[src/rtl/swervolf_arb_pkg.sv]
// Shared types and constants for the SweRVolf RAM-port Wishbone arbiter.
package swervolf_arb_pkg;

  localparam int WB_DW = 32;
  localparam int WB_SW = 4;

  typedef enum logic [1:0] {
    IDLE = 2'd0,
    GNT0 = 2'd1,
    GNT1 = 2'd2
  } arb_state_e;

  // Index of a master: 0 = CPU data port, 1 = debug/DMA loader.
  typedef logic grant_t;

  function automatic arb_state_e gnt_state(input grant_t g);
    return g ? GNT1 : GNT0;
  endfunction

endpackage

[src/rtl/swervolf_arb_timeout.sv]
// Bus watchdog for the RAM arbiter: counts cycles a strobe waits for ack and
// flags expiry when the wait reaches TIMEOUT. Only built with
// SWERVOLF_ARB_TIMEOUT_EN defined.
module swervolf_arb_timeout #(
  parameter int TIMEOUT = 255
) (
  input  logic clk,
  input  logic rstn,
  input  logic i_stb,
  input  logic i_ack,
  output logic o_expire
);

  localparam int CW = $clog2(TIMEOUT + 1);

  logic [CW-1:0] count_q, count_d;
  logic          hit;

  assign hit = (count_q == CW'(TIMEOUT));

  // A same-cycle ack wins over expiry so a late-but-valid response is delivered.
  assign o_expire = i_stb && !i_ack && hit;

  // Next count: restart on ack, idle strobe or expiry, otherwise keep counting.
  always_comb begin
    count_d = count_q + CW'(1);
    if (!i_stb || i_ack || hit) begin
      count_d = '0;
    end
  end

  // Wait counter register.
  always_ff @(posedge clk or negedge rstn) begin
    if (!rstn) begin
      count_q <= '0;
    end else begin
      count_q <= count_d;
    end
  end

endmodule

[src/rtl/swervolf_wb_ram_arb.sv]
// Two-master Wishbone classic arbiter in front of the on-chip RAM.
// Round-robin grant, locked for the whole cyc envelope of the owner.
// Define SWERVOLF_ARB_TIMEOUT_EN to add a watchdog that answers a hung
// slave with a one-cycle err to the granted master.
//
// state | meaning
// IDLE  | no master owns the RAM port
// GNT0  | CPU data port (m0) owns the port until it drops cyc
// GNT1  | debug/DMA loader (m1) owns the port until it drops cyc
module swervolf_wb_ram_arb
  import swervolf_arb_pkg::*;
#(
  parameter int AW      = 16,
  parameter int TIMEOUT = 255
) (
  input  logic             clk,
  input  logic             rstn,
  input  logic             i_m0_cyc,
  input  logic             i_m0_stb,
  input  logic             i_m0_we,
  input  logic [AW-1:0]    i_m0_adr,
  input  logic [WB_DW-1:0] i_m0_dat,
  input  logic [WB_SW-1:0] i_m0_sel,
  output logic [WB_DW-1:0] o_m0_rdt,
  output logic             o_m0_ack,
  output logic             o_m0_err,
  input  logic             i_m1_cyc,
  input  logic             i_m1_stb,
  input  logic             i_m1_we,
  input  logic [AW-1:0]    i_m1_adr,
  input  logic [WB_DW-1:0] i_m1_dat,
  input  logic [WB_SW-1:0] i_m1_sel,
  output logic [WB_DW-1:0] o_m1_rdt,
  output logic             o_m1_ack,
  output logic             o_m1_err,
  output logic             o_s_cyc,
  output logic             o_s_stb,
  output logic             o_s_we,
  output logic [AW-1:0]    o_s_adr,
  output logic [WB_DW-1:0] o_s_dat,
  output logic [WB_SW-1:0] o_s_sel,
  input  logic [WB_DW-1:0] i_s_rdt,
  input  logic             i_s_ack
);

  if (TIMEOUT < 1 || TIMEOUT > 65535) begin : g_timeout_range
    $error("swervolf_wb_ram_arb: TIMEOUT must be within 1..65535");
  end

  arb_state_e state_q, state_d;
  grant_t     last_grant_q, last_grant_d;
  logic       gnt0, gnt1, stb_raw;

  // Next grant: round-robin on a tie in IDLE, hand over directly on release.
  always_comb begin
    state_d      = state_q;
    last_grant_d = last_grant_q;
    case (state_q)
      IDLE: begin
        if (i_m0_cyc && i_m1_cyc) begin
          state_d = gnt_state(~last_grant_q);
        end else if (i_m0_cyc) begin
          state_d = GNT0;
        end else if (i_m1_cyc) begin
          state_d = GNT1;
        end
      end
      GNT0: begin
        if (!i_m0_cyc) begin
          last_grant_d = 1'b0;
          state_d      = i_m1_cyc ? GNT1 : IDLE;
        end
      end
      GNT1: begin
        if (!i_m1_cyc) begin
          last_grant_d = 1'b1;
          state_d      = i_m0_cyc ? GNT0 : IDLE;
        end
      end
      default: state_d = IDLE;
    endcase
  end

  // Grant state and round-robin pointer; last_grant starts at 1 so m0 wins the first tie.
  always_ff @(posedge clk or negedge rstn) begin
    if (!rstn) begin
      state_q      <= IDLE;
      last_grant_q <= 1'b1;
    end else begin
      state_q      <= state_d;
      last_grant_q <= last_grant_d;
    end
  end

  assign gnt0 = (state_q == GNT0);
  assign gnt1 = (state_q == GNT1);

  // Owner's cyc/stb pass through only while it holds the grant; the release
  // cycle (grant still held, cyc already low) shows an idle bus.
  assign o_s_cyc = (gnt0 && i_m0_cyc) || (gnt1 && i_m1_cyc);
  assign stb_raw = (gnt0 && i_m0_cyc && i_m0_stb) || (gnt1 && i_m1_cyc && i_m1_stb);
  assign o_s_we  = gnt1 ? i_m1_we  : i_m0_we;
  assign o_s_adr = gnt1 ? i_m1_adr : i_m0_adr;
  assign o_s_dat = gnt1 ? i_m1_dat : i_m0_dat;
  assign o_s_sel = gnt1 ? i_m1_sel : i_m0_sel;

  assign o_m0_rdt = i_s_rdt;
  assign o_m1_rdt = i_s_rdt;
  assign o_m0_ack = gnt0 && i_s_ack;
  assign o_m1_ack = gnt1 && i_s_ack;

`ifdef SWERVOLF_ARB_TIMEOUT_EN
  logic expire;

  swervolf_arb_timeout #(
    .TIMEOUT(TIMEOUT)
  ) u_timeout (
    .clk     (clk),
    .rstn    (rstn),
    .i_stb   (stb_raw),
    .i_ack   (i_s_ack),
    .o_expire(expire)
  );

  // The expiring beat is withdrawn from the slave while err goes to the owner.
  assign o_s_stb  = stb_raw && !expire;
  assign o_m0_err = gnt0 && expire;
  assign o_m1_err = gnt1 && expire;
`else
  assign o_s_stb  = stb_raw;
  assign o_m0_err = 1'b0;
  assign o_m1_err = 1'b0;
`endif

endmodule

[config.mk]
export PLATFORM = asap7
export DESIGN_NAME = swervolf_wb_ram_arb
export DESIGN_NICKNAME = d
export VERILOG_FILES = /design/src/rtl/swervolf_arb_pkg.sv /design/src/rtl/swervolf_arb_timeout.sv /design/src/rtl/swervolf_wb_ram_arb.sv
export SDC_FILE = /design/constraint.sdc
export NUM_CORES = 1
export LEC_CHECK = 0
export ABC_AREA = 0
export ABC_CLOCK_PERIOD_IN_PS = 588
export BUFFER_PORTS_ARGS = -buffer_cell BUFx2_ASAP7_75t_R
export CAP_MARGIN = 0
export CORE_MARGIN = 1.2
export CORE_UTILIZATION = 33
export CORNER = TC
export CTS_BUF_LIST = BUFx2_ASAP7_75t_R
export DETAILED_ROUTE_END_ITERATION = 6
export HOLD_SLACK_MARGIN = 5.0
export MAX_ROUTING_LAYER = M5
export PLACE_DENSITY_LB_ADDON = 0.15
export SLEW_MARGIN = 20
export SYNTH_ARGS = -nofsm -noshare
export SYNTH_HDL_FRONTEND = slang
export SYNTH_HIERARCHICAL = 1
export SYNTH_MINIMUM_KEEP_SIZE = 0
export SYNTH_SLANG_ARGS = --single-unit
export TNS_END_PERCENT = 20
[constraint.sdc]
# times in ps, capacitances in fF
create_clock -name clk -period 588 [get_ports clk]
set_input_delay 117.6 -clock clk [delete_from_list [all_inputs] [get_ports clk]]
set_output_delay 117.6 -clock clk [all_outputs]
set_load 0.5 [all_outputs]
==> results.py, run 1 <==
metrics = {
    "clock_network": {
        "cts_setup_buffers": 0,
        "cts_buffers": 3,
        "clk_pin_slew_worst_paths_ps": 10,
        "clockBufferDepth": 2,
        "post_cts_resize_count": 0,
        "root_buffer": "BUFx2",
        "htree_levels": 1,
        "hold_buffers": 0,
        "cts_tree": "built",
        "insertion_delay_ps": 35,
        "cts.sinks": 3,
    },
    "floorplan": {
        "die_area_um2": 105,
        "row_count": 28,
        "core_um2": 58.8,
        "start_util_pct": 34.4,
        "fp.dieH_um": 10.2,
        "die_w_um": 10.2,
        "num_io_pins": 268,
    },
    "layout": {
        "insertedDiodeCount": 0,
        "post-route-util_pct": 46.6,
        "layout_common_cells": "BUFx2 (173), AND3x1 (58), AO21x2 (30), AO21x1 (26)",
        "nets": 455,
        "area_growth_pct": 35.2,
        "drive_gt1_share_pct": 69.3,
        "nFillCells": 356,
        "final_common_cell": "BUFx2",
    },
    "logic_synthesis": {
        "synth_cell_types": 20,
        "synthAdderAreaFrac_pct": 0,
        "synth-simple-area-share_pct": 27.7,
        "ys_ff_latch": 3,
        "avgSynthCellArea_um2": 0.0937,
        "synth-compound-area-share_pct": 29.0,
        "synth_comb_area_leader": "buffers and inverters",
        "synth_area_um2": 20.2,
        "synth_seq_area_share_pct": 5.62,
        "synth-xor-area-share_pct": 0,
        "synth_cells": 216,
        "yosys_warnings": 32,
    },
    "global_routing": {
        "grt_start_max_net_pins": 60,
        "gr-usage-all-layers_pct": 9.29,
        "grt_overflow": 0,
        "grt_pass1_wl_um": 969,
        "grt_pass1_vias": 2214,
    },
    "critical_path": {
        "cp_max_fo": 59,
        "critPathRequiredTime_ps": 470,
        "cp_data_arrival_time_ps": 348,
        "end_kind": "primary output",
        "start_kind": "register",
        "rrSetupSlack_ps": 335,
        "critPathKind": "register to primary output",
    },
    "routing": {
        "ant_nets": 0,
        "wl_m4_um": 146,
        "first_pass_iters": 3,
        "vias_per_cell": 6.05,
        "drc": 0,
        "drt-wirelength-per-cell_um": 1.84,
        "wl_m3_um": 194,
        "drt_iter0_drc": 32,
        "wirelength_m2_um": 210,
        "totalWireLength_um": 671,
        "vias": 2209,
    },
    "timing": {
        "skew_ps": 1.59,
        "slew_viol_final": 0,
        "fmax_mhz": 2150,
        "relSlewSlack_pct": 39.7,
        "setup_viol": 0,
        "rsz0062_at_grt": "false",
        "hold_violations": 0,
        "fin_crit_sh_pct": 79.2,
        "tns_ps": 0,
        "worst_pin_slew_ps": 193,
        "post-route-min-period_ps": 466,
    },
    "placed_design": {
        "port_buffers": 169,
        "dp_hpwl_um": 556,
        "gp_congestion": 0.560,
    },
    "worst_hold_path": {
        "hold_class": "input port to asynchronous set/reset pin",
    },
    "status": {
        "status": "finished, final reports clean",
    },
    "power": {
        "max-vdd-ir-drop_mv": 1.49,
        "p_total_uw": 131,
        "leakagePower_uw": 0.0227,
        "p_per_area_mw_per_mm2": 4790,
    },
    "job": {
        "maxCapViolations": 0,
    },
}
==> stage by stage <==
stage	hold WS [ps]	area [um2]	setup slack (ps)	instances
after floorplan	74.9	20.4	288	219
after global placement	80.0	27.1	161	361
after detailed placement	79.8	27.1	160	361
after CTS	73.7	27.4	122	365
after global routing	71.9	27.4	102	365
final	73.9	27.4	122	365
==> synthesized netlist by cell type, drive strengths merged <==
library cell,count,area [um2]
AOI21,2,0.233
BUF,84,7.33
AO21,56,5.34
AND3,58,5.07
AND2,1,0.0875
DFFASRHQN,3,1.14
INV,3,0.204
NAND2,1,0.146
OR2,2,0.175
TIELO,1,0.0437
AND4,1,0.117
TIEHI,1,0.0437
OA21,3,0.306
==> worst max-delay path, stage by stage (launching register included) <==
cell and delay [ps]:
DFFASRHQNx1 85, INVx5 44, NAND2x2 100, AO21x2 47
BUFx2 18
==> routing by layer <==
layer | vias up | GRT usage (%) | share of wire, %
M1 | 860 | - | -
M6 | 0 | - | 0
M7 | - | - | 0
M4 | 185 | 5.93 | 22
M2 | 953 | 14.3 | 31
M3 | 211 | 9.43 | 29
M5 | 0 | 6.74 | 18
==> sequential cells by signal, indices dropped and copies added (netlist names) <==
name,count
last_grant_q,1
state_q,2
==> kinds of logic (layout without fill, tap and decap cells) <==
family | count (synthesis) | count (layout)
buffers and inverters | 87 | 177
and+or+nand+nor | 63 | 63
AOI/OAI and AO/OA | 61 | 61
DFF | 3 | 3
other | 2 | 5
==> where the power goes <==
group / leakage, uW / internal [uW] / switching [uW]
Sequential: 0.000506 / 8.00 / 2.77
Combinational: 0.0219 / 64.4 / 45.7
Clock: 0.000273 / 6.77 / 3.35
==> cell type report <==
| type | count | area [um2] | area share, % |
|---|---|---|---|
| Clock buffer | 4 | 0.292 | 1.07 |
| Multi-Input combinational cell | 124 | 11.5 | 41.9 |
| Sequential cell | 3 | 1.14 | 4.16 |
| Timing Repair Buffer | 170 | 12.4 | 45.3 |
| Tie cell | 5 | 0.219 | 0.799 |
| Tap cell | 56 | 1.63 | 5.97 |
| Inverter | 3 | 0.204 | 0.746 |
==> path summary, 6_finish.rpt <==
kind / endpoint / cells past startpoint / from
min: state_q[1] / 1 / rstn
max reg2reg: state_q[0] / 4 / state_q[0]
max: o_s_dat[0] / 4 / state_q[1]
min reg2reg: last_grant_q / 2 / last_grant_q
max in group asynchronous: last_grant_q / 1 / rstn
min in group clk: last_grant_q / 2 / last_grant_q
Note: power is estimated with default switching activity, not from simulation.
==> run 2, diff against run 1 <==
- ABC_CLOCK_PERIOD_IN_PS: 588 -> 400
- CORE_UTILIZATION: 33 -> 28
- clock period: 588 -> 400 ps (I/O delays scaled with it)
==> run 2 against run 1 <==
Via count grew 1.0%. Clock skew grew 0.77 ps. Clock power grew 48%. First-iteration DRC count grew 19%. Die area grew 14%. Global-route usage shrank 0.48 points. Sequential share of layout area shrank 0.052 points. Cell area grew 1.3%. Critical path depth grew 1. Largest cell class unchanged. Largest power group unchanged.
==> results.py, run 2 (same netlist as run 1, synthesis figures left out) <==
metrics = {
    "power": {
        "power.switching_uw": 77.4,
        "switching_share_pct": 39.5,
        "p_int_uw": 119,
        "power.share.clock_pct": 7.6,
        "seqPwrFrac_pct": 8.1,
        "max-vdd-ir-drop_mv": 1.84,
        "p_per_area_mw_per_mm2": 7070,
        "comb_power_share_pct": 84.3,
        "leakagePower_uw": 0.0230,
    },
    "clock_network": {
        "cts_setup_buffers": 0,
        "clockBufferDepth": 2,
        "cts.sinks": 3,
        "cts_buffers": 3,
        "clk_pin_slew_worst_paths_ps": 11,
        "htree_levels": 1,
        "insertion_delay_ps": 35,
        "hold_buffers": 0,
        "root_buffer": "BUFx2",
        "post_cts_resize_count": 0,
        "cts_tree": "built",
    },
    "timing": {
        "setup_viol": 0,
        "relSlewSlack_pct": 53.8,
        "hold_violations": 0,
        "tns_ps": 0,
        "worst_slack_ps": 20.8,
        "fmax_mhz": 2640,
        "worst_pin_slew_ps": 148,
        "rsz0062_at_grt": "false",
        "slew_viol_final": 0,
        "skew_ps": 2.36,
        "post-route-min-period_ps": 379,
        "fin_crit_sh_pct": 94.8,
    },
    "critical_path": {
        "critPathRequiredTime_ps": 320,
        "start_kind": "register",
        "critPathKind": "register to primary output",
        "cp_data_arrival_time_ps": 299,
        "end_kind": "primary output",
        "cp_max_fo": 58,
    },
    "placed_design": {
        "port_buffers": 169,
        "dp_hpwl_um": 582,
        "gp_congestion": 0.551,
        "place_ws_ps": 59.0,
    },
    "routing": {
        "totalWireLength_um": 701,
        "drc": 0,
        "first_pass_iters": 3,
        "drt_iter0_drc": 38,
        "ant_nets": 0,
        "drt-wirelength-per-cell_um": 1.89,
        "vias_per_cell": 6.01,
        "vias": 2231,
    },
    "layout": {
        "nets": 457,
        "nFillCells": 414,
        "final_common_cell": "BUFx2",
        "layout_common_cells": "BUFx2 (173), AND3x1 (58), AO21x2 (30), AO21x1 (26)",
        "largest_register_ffs": 2,
        "regArea_um2": 1.14,
        "post-route-util_pct": 40.6,
        "largest_registers": "state_q x2, last_grant_q x1",
        "drive_gt1_share_pct": 69.5,
        "insertedDiodeCount": 0,
        "area_growth_pct": 37.0,
        "multi_input_area_um2": 11.5,
        "top_register": "state_q",
    },
    "floorplan": {
        "core_um2": 68.2,
        "die_w_um": 10.9,
        "fp.dieH_um": 10.9,
        "num_io_pins": 268,
        "die_area_um2": 119,
        "row_count": 30,
        "start_util_pct": 29.7,
    },
    "global_routing": {
        "grt_pass1_vias": 2210,
        "gr-usage-all-layers_pct": 8.81,
        "grt_overflow": 0,
        "grt_pass1_wl_mm": 1.07,
        "grt_start_max_net_pins": 60,
    },
    "worst_hold_path": {
        "hold_class": "input port to asynchronous set/reset pin",
    },
    "status": {
        "status": "finished, final reports clean",
    },
    "job": {
        "maxCapViolations": 0,
    },
}
[run 2: per-layer routing]
metal / GRT usage, % / part of all wire [%] / wire [um]
M2: 14.1 / 37 / 261
M3: 9.15 / 32 / 227
M4: 4.92 / 15 / 103
M5: 6.19 / 16 / 109
M6: - / 0 / 0
M7: - / 0 / 0
[run 2: worst paths after layout]
kind / to / startpoint / slack [ps] / depth (start not counted)
worst max-delay path: o_s_stb / state_q[1] / 21 / 5
worst min-delay path: state_q[1] / rstn / 36 / 1
worst max register to register: state_q[1] / state_q[1] / 148 / 4
worst min register to register: last_grant_q / last_grant_q / 79 / 2
max in group asynchronous: last_grant_q / rstn / 342 / 1
min in group clk: state_q[1] / i_m1_cyc / 70 / 2
[run 2: cell type report]
class	instances	share of cell area (%)
Tap cell	60	6.31
Inverter	3	0.736
Tie cell	5	0.789
Clock buffer	4	1.05
Multi-Input combinational cell	124	41.4
Sequential cell	3	4.10
Timing Repair Buffer	172	45.6
[run 2: metrics by stage]
step                cells  hold WS, ps  power, uW  instance area, um2
floorplan             219         53.3        150                20.4
global placement      367         74.7        184                27.4
detailed placement    367         74.7        183                27.4
CTS                   371         36.2        198                27.7
global route          371         35.5        207                27.7
finish                371         35.7        196                27.7
[run 2: critical path, stage by stage, from the launching register on]
cell and delay [ps]:
DFFASRHQNx1 87, INVx5 17, BUFx3 68, AND4x2 55, AO21x1 17, BUFx2 18
[run 2: power groups by stage]
stage               registers [uW]  logic, uW  clock network (uW)
global placement              16.0        168                   0
finish                        15.9        165                14.9
detailed placement            16.1        167                   0
floorplan                     15.2        135                   0
CTS                           15.9        168                14.9
global route                  16.4        175                15.6
==> run 3, diff against run 2 <==
- BUFFER_PORTS_ARGS: -buffer_cell BUFx2_ASAP7_75t_R -> -buffer_cell BUFx4_ASAP7_75t_R
==> run 3 against run 2 <==
Combinational power up 21%. Clock power about the same. Count of clock-buffer cells in the layout unchanged. Via count down 0.13%. Largest cell class unchanged. Highest routed layer unchanged.
==> results.py, run 3 (same netlist as run 1, synthesis figures left out) <==
metrics = {
    "critical_path": {
        "start_kind": "register",
        "rrSetupSlack_ps": 177,
        "cp_max_fo": 53,
        "critPathKind": "register to primary output",
        "end_kind": "primary output",
        "critPathRequiredTime_ps": 320,
        "cp_data_arrival_time_ps": 299,
    },
    "routing": {
        "drc": 0,
        "drt-wirelength-per-cell_um": 1.97,
        "drt_iter0_drc": 57,
        "first_pass_iters": 3,
        "vias_per_cell": 6.02,
        "ant_nets": 0,
        "vias": 2228,
        "totalWireLength_um": 728,
    },
    "global_routing": {
        "gr-usage-all-layers_pct": 9.32,
        "grt_overflow": 0,
        "grt_pass1_wl_mm": 1.12,
        "grt_start_max_net_pins": 60,
        "grt_pass1_vias": 2255,
    },
    "timing": {
        "fin_crit_sh_pct": 94.8,
        "setup_viol": 0,
        "holdWs_ps": 40.1,
        "worst_pin_slew_ps": 186,
        "post-route-min-period_ps": 379,
        "rsz0062_at_grt": "false",
        "tns_ps": 0,
        "hold_violations": 0,
        "skew_ps": 2.04,
        "relSlewSlack_pct": 41.7,
        "slew_viol_final": 0,
        "fmax_mhz": 2640,
    },
    "placed_design": {
        "dp.cells": 366,
        "gp_congestion": 0.539,
        "dp_hpwl_um": 598,
        "port_buffers": 169,
    },
    "floorplan": {
        "fp.dieH_um": 10.9,
        "num_io_pins": 268,
        "die_w_um": 10.9,
        "die_area_um2": 119,
        "row_count": 30,
        "start_util_pct": 29.7,
        "core_um2": 68.2,
    },
    "clock_network": {
        "cts.sinks": 3,
        "cts_buffers": 3,
        "cts_tree": "built",
        "cts_setup_buffers": 0,
        "clockBufferDepth": 2,
        "insertion_delay_ps": 35,
        "htree_levels": 1,
        "hold_buffers": 0,
        "clk_pin_slew_worst_paths_ps": 11,
        "root_buffer": "BUFx2",
        "post_cts_resize_count": 0,
    },
    "layout": {
        "largest_register_ffs": 2,
        "largest_registers": "state_q x2, last_grant_q x1",
        "insertedDiodeCount": 0,
        "layout_common_cells": "BUFx4 (169), AND3x1 (58), AO21x2 (30), AO21x1 (26), BUFx2 (4)",
        "drive_gt1_share_pct": 69.4,
        "area_growth_pct": 61.2,
        "regArea_um2": 1.14,
        "nFillCells": 401,
        "final_common_cell": "BUFx4",
        "multi_input_area_um2": 11.5,
        "top_register": "state_q",
        "nets": 456,
        "layout.cells.non_filler": 370,
    },
    "power": {
        "p_per_area_mw_per_mm2": 7040,
        "max-vdd-ir-drop_mv": 2.18,
        "leakagePower_uw": 0.0318,
    },
    "status": {
        "status": "finished, final reports clean",
    },
    "worst_hold_path": {
        "hold_class": "input port to asynchronous set/reset pin",
    },
    "job": {
        "maxCapViolations": 0,
    },
}
run 3: final timing paths:
kind                                    from            to  depth (start not counted)
worst max-delay path              state_q[1]   o_s_adr[13]                          4
worst min-delay path                    rstn    state_q[1]                          1
worst max register to register    state_q[1]    state_q[1]                          4
worst min register to register  last_grant_q  last_grant_q                          2
max in group asynchronous               rstn  last_grant_q                          1
min in group clk                    i_m1_cyc    state_q[1]                          2
run 3: per-stage QoR:
stage	power (uW)	setup WS, ps	instance area (um2)	util (%)
2_1_floorplan	150	138	20.4	-
3_3_place_gp	217	63.7	32.3	47.4
3_5_place_dp	217	62.7	32.3	47.4
4_1_cts	233	24.0	32.6	47.8
5_1_grt	241	9.10	32.6	47.8
6_report	230	20.7	32.6	47.8
run 3: area by class of cell:
| type | count | area share, % |
|---|---|---|
| repair buffers | 171 | 53.8 |
| inverters | 3 | 0.626 |
| multi-input cells | 124 | 35.2 |
| well taps | 60 | 5.36 |
| flip-flops and latches | 3 | 3.49 |
| clock buffers | 4 | 0.894 |
| tie cells | 5 | 0.671 |
run 3: layer usage:
| metal | routed length [um] | vias up | GRT usage [%] | share of wire (%) |
|---|---|---|---|---|
| M7 | 0 | - | - | 0 |
| M6 | 0 | 0 | - | 0 |
| M5 | 110 | 0 | 6.40 | 15 |
| M4 | 103 | 188 | 4.72 | 14 |
| M3 | 241 | 200 | 10.1 | 33 |
| M2 | 273 | 978 | 15.0 | 38 |
| M1 | - | 862 | - | - |
run 3: power by group:
part / internal [uW] / leakage, uW / switching [uW] / total (uW)
sequential: 11.8 / 0.000506 / 4.27 / 16.0
clock: 9.96 / 0.000273 / 4.91 / 14.9
combinational: 130 / 0.0310 / 68.8 / 199
run 3: critical path, cell delays in order (launching register included):
cell and delay, ps:
DFFASRHQNx1 85, INVx5 15, NAND2x2 81, AO21x2 47, BUFx4 24
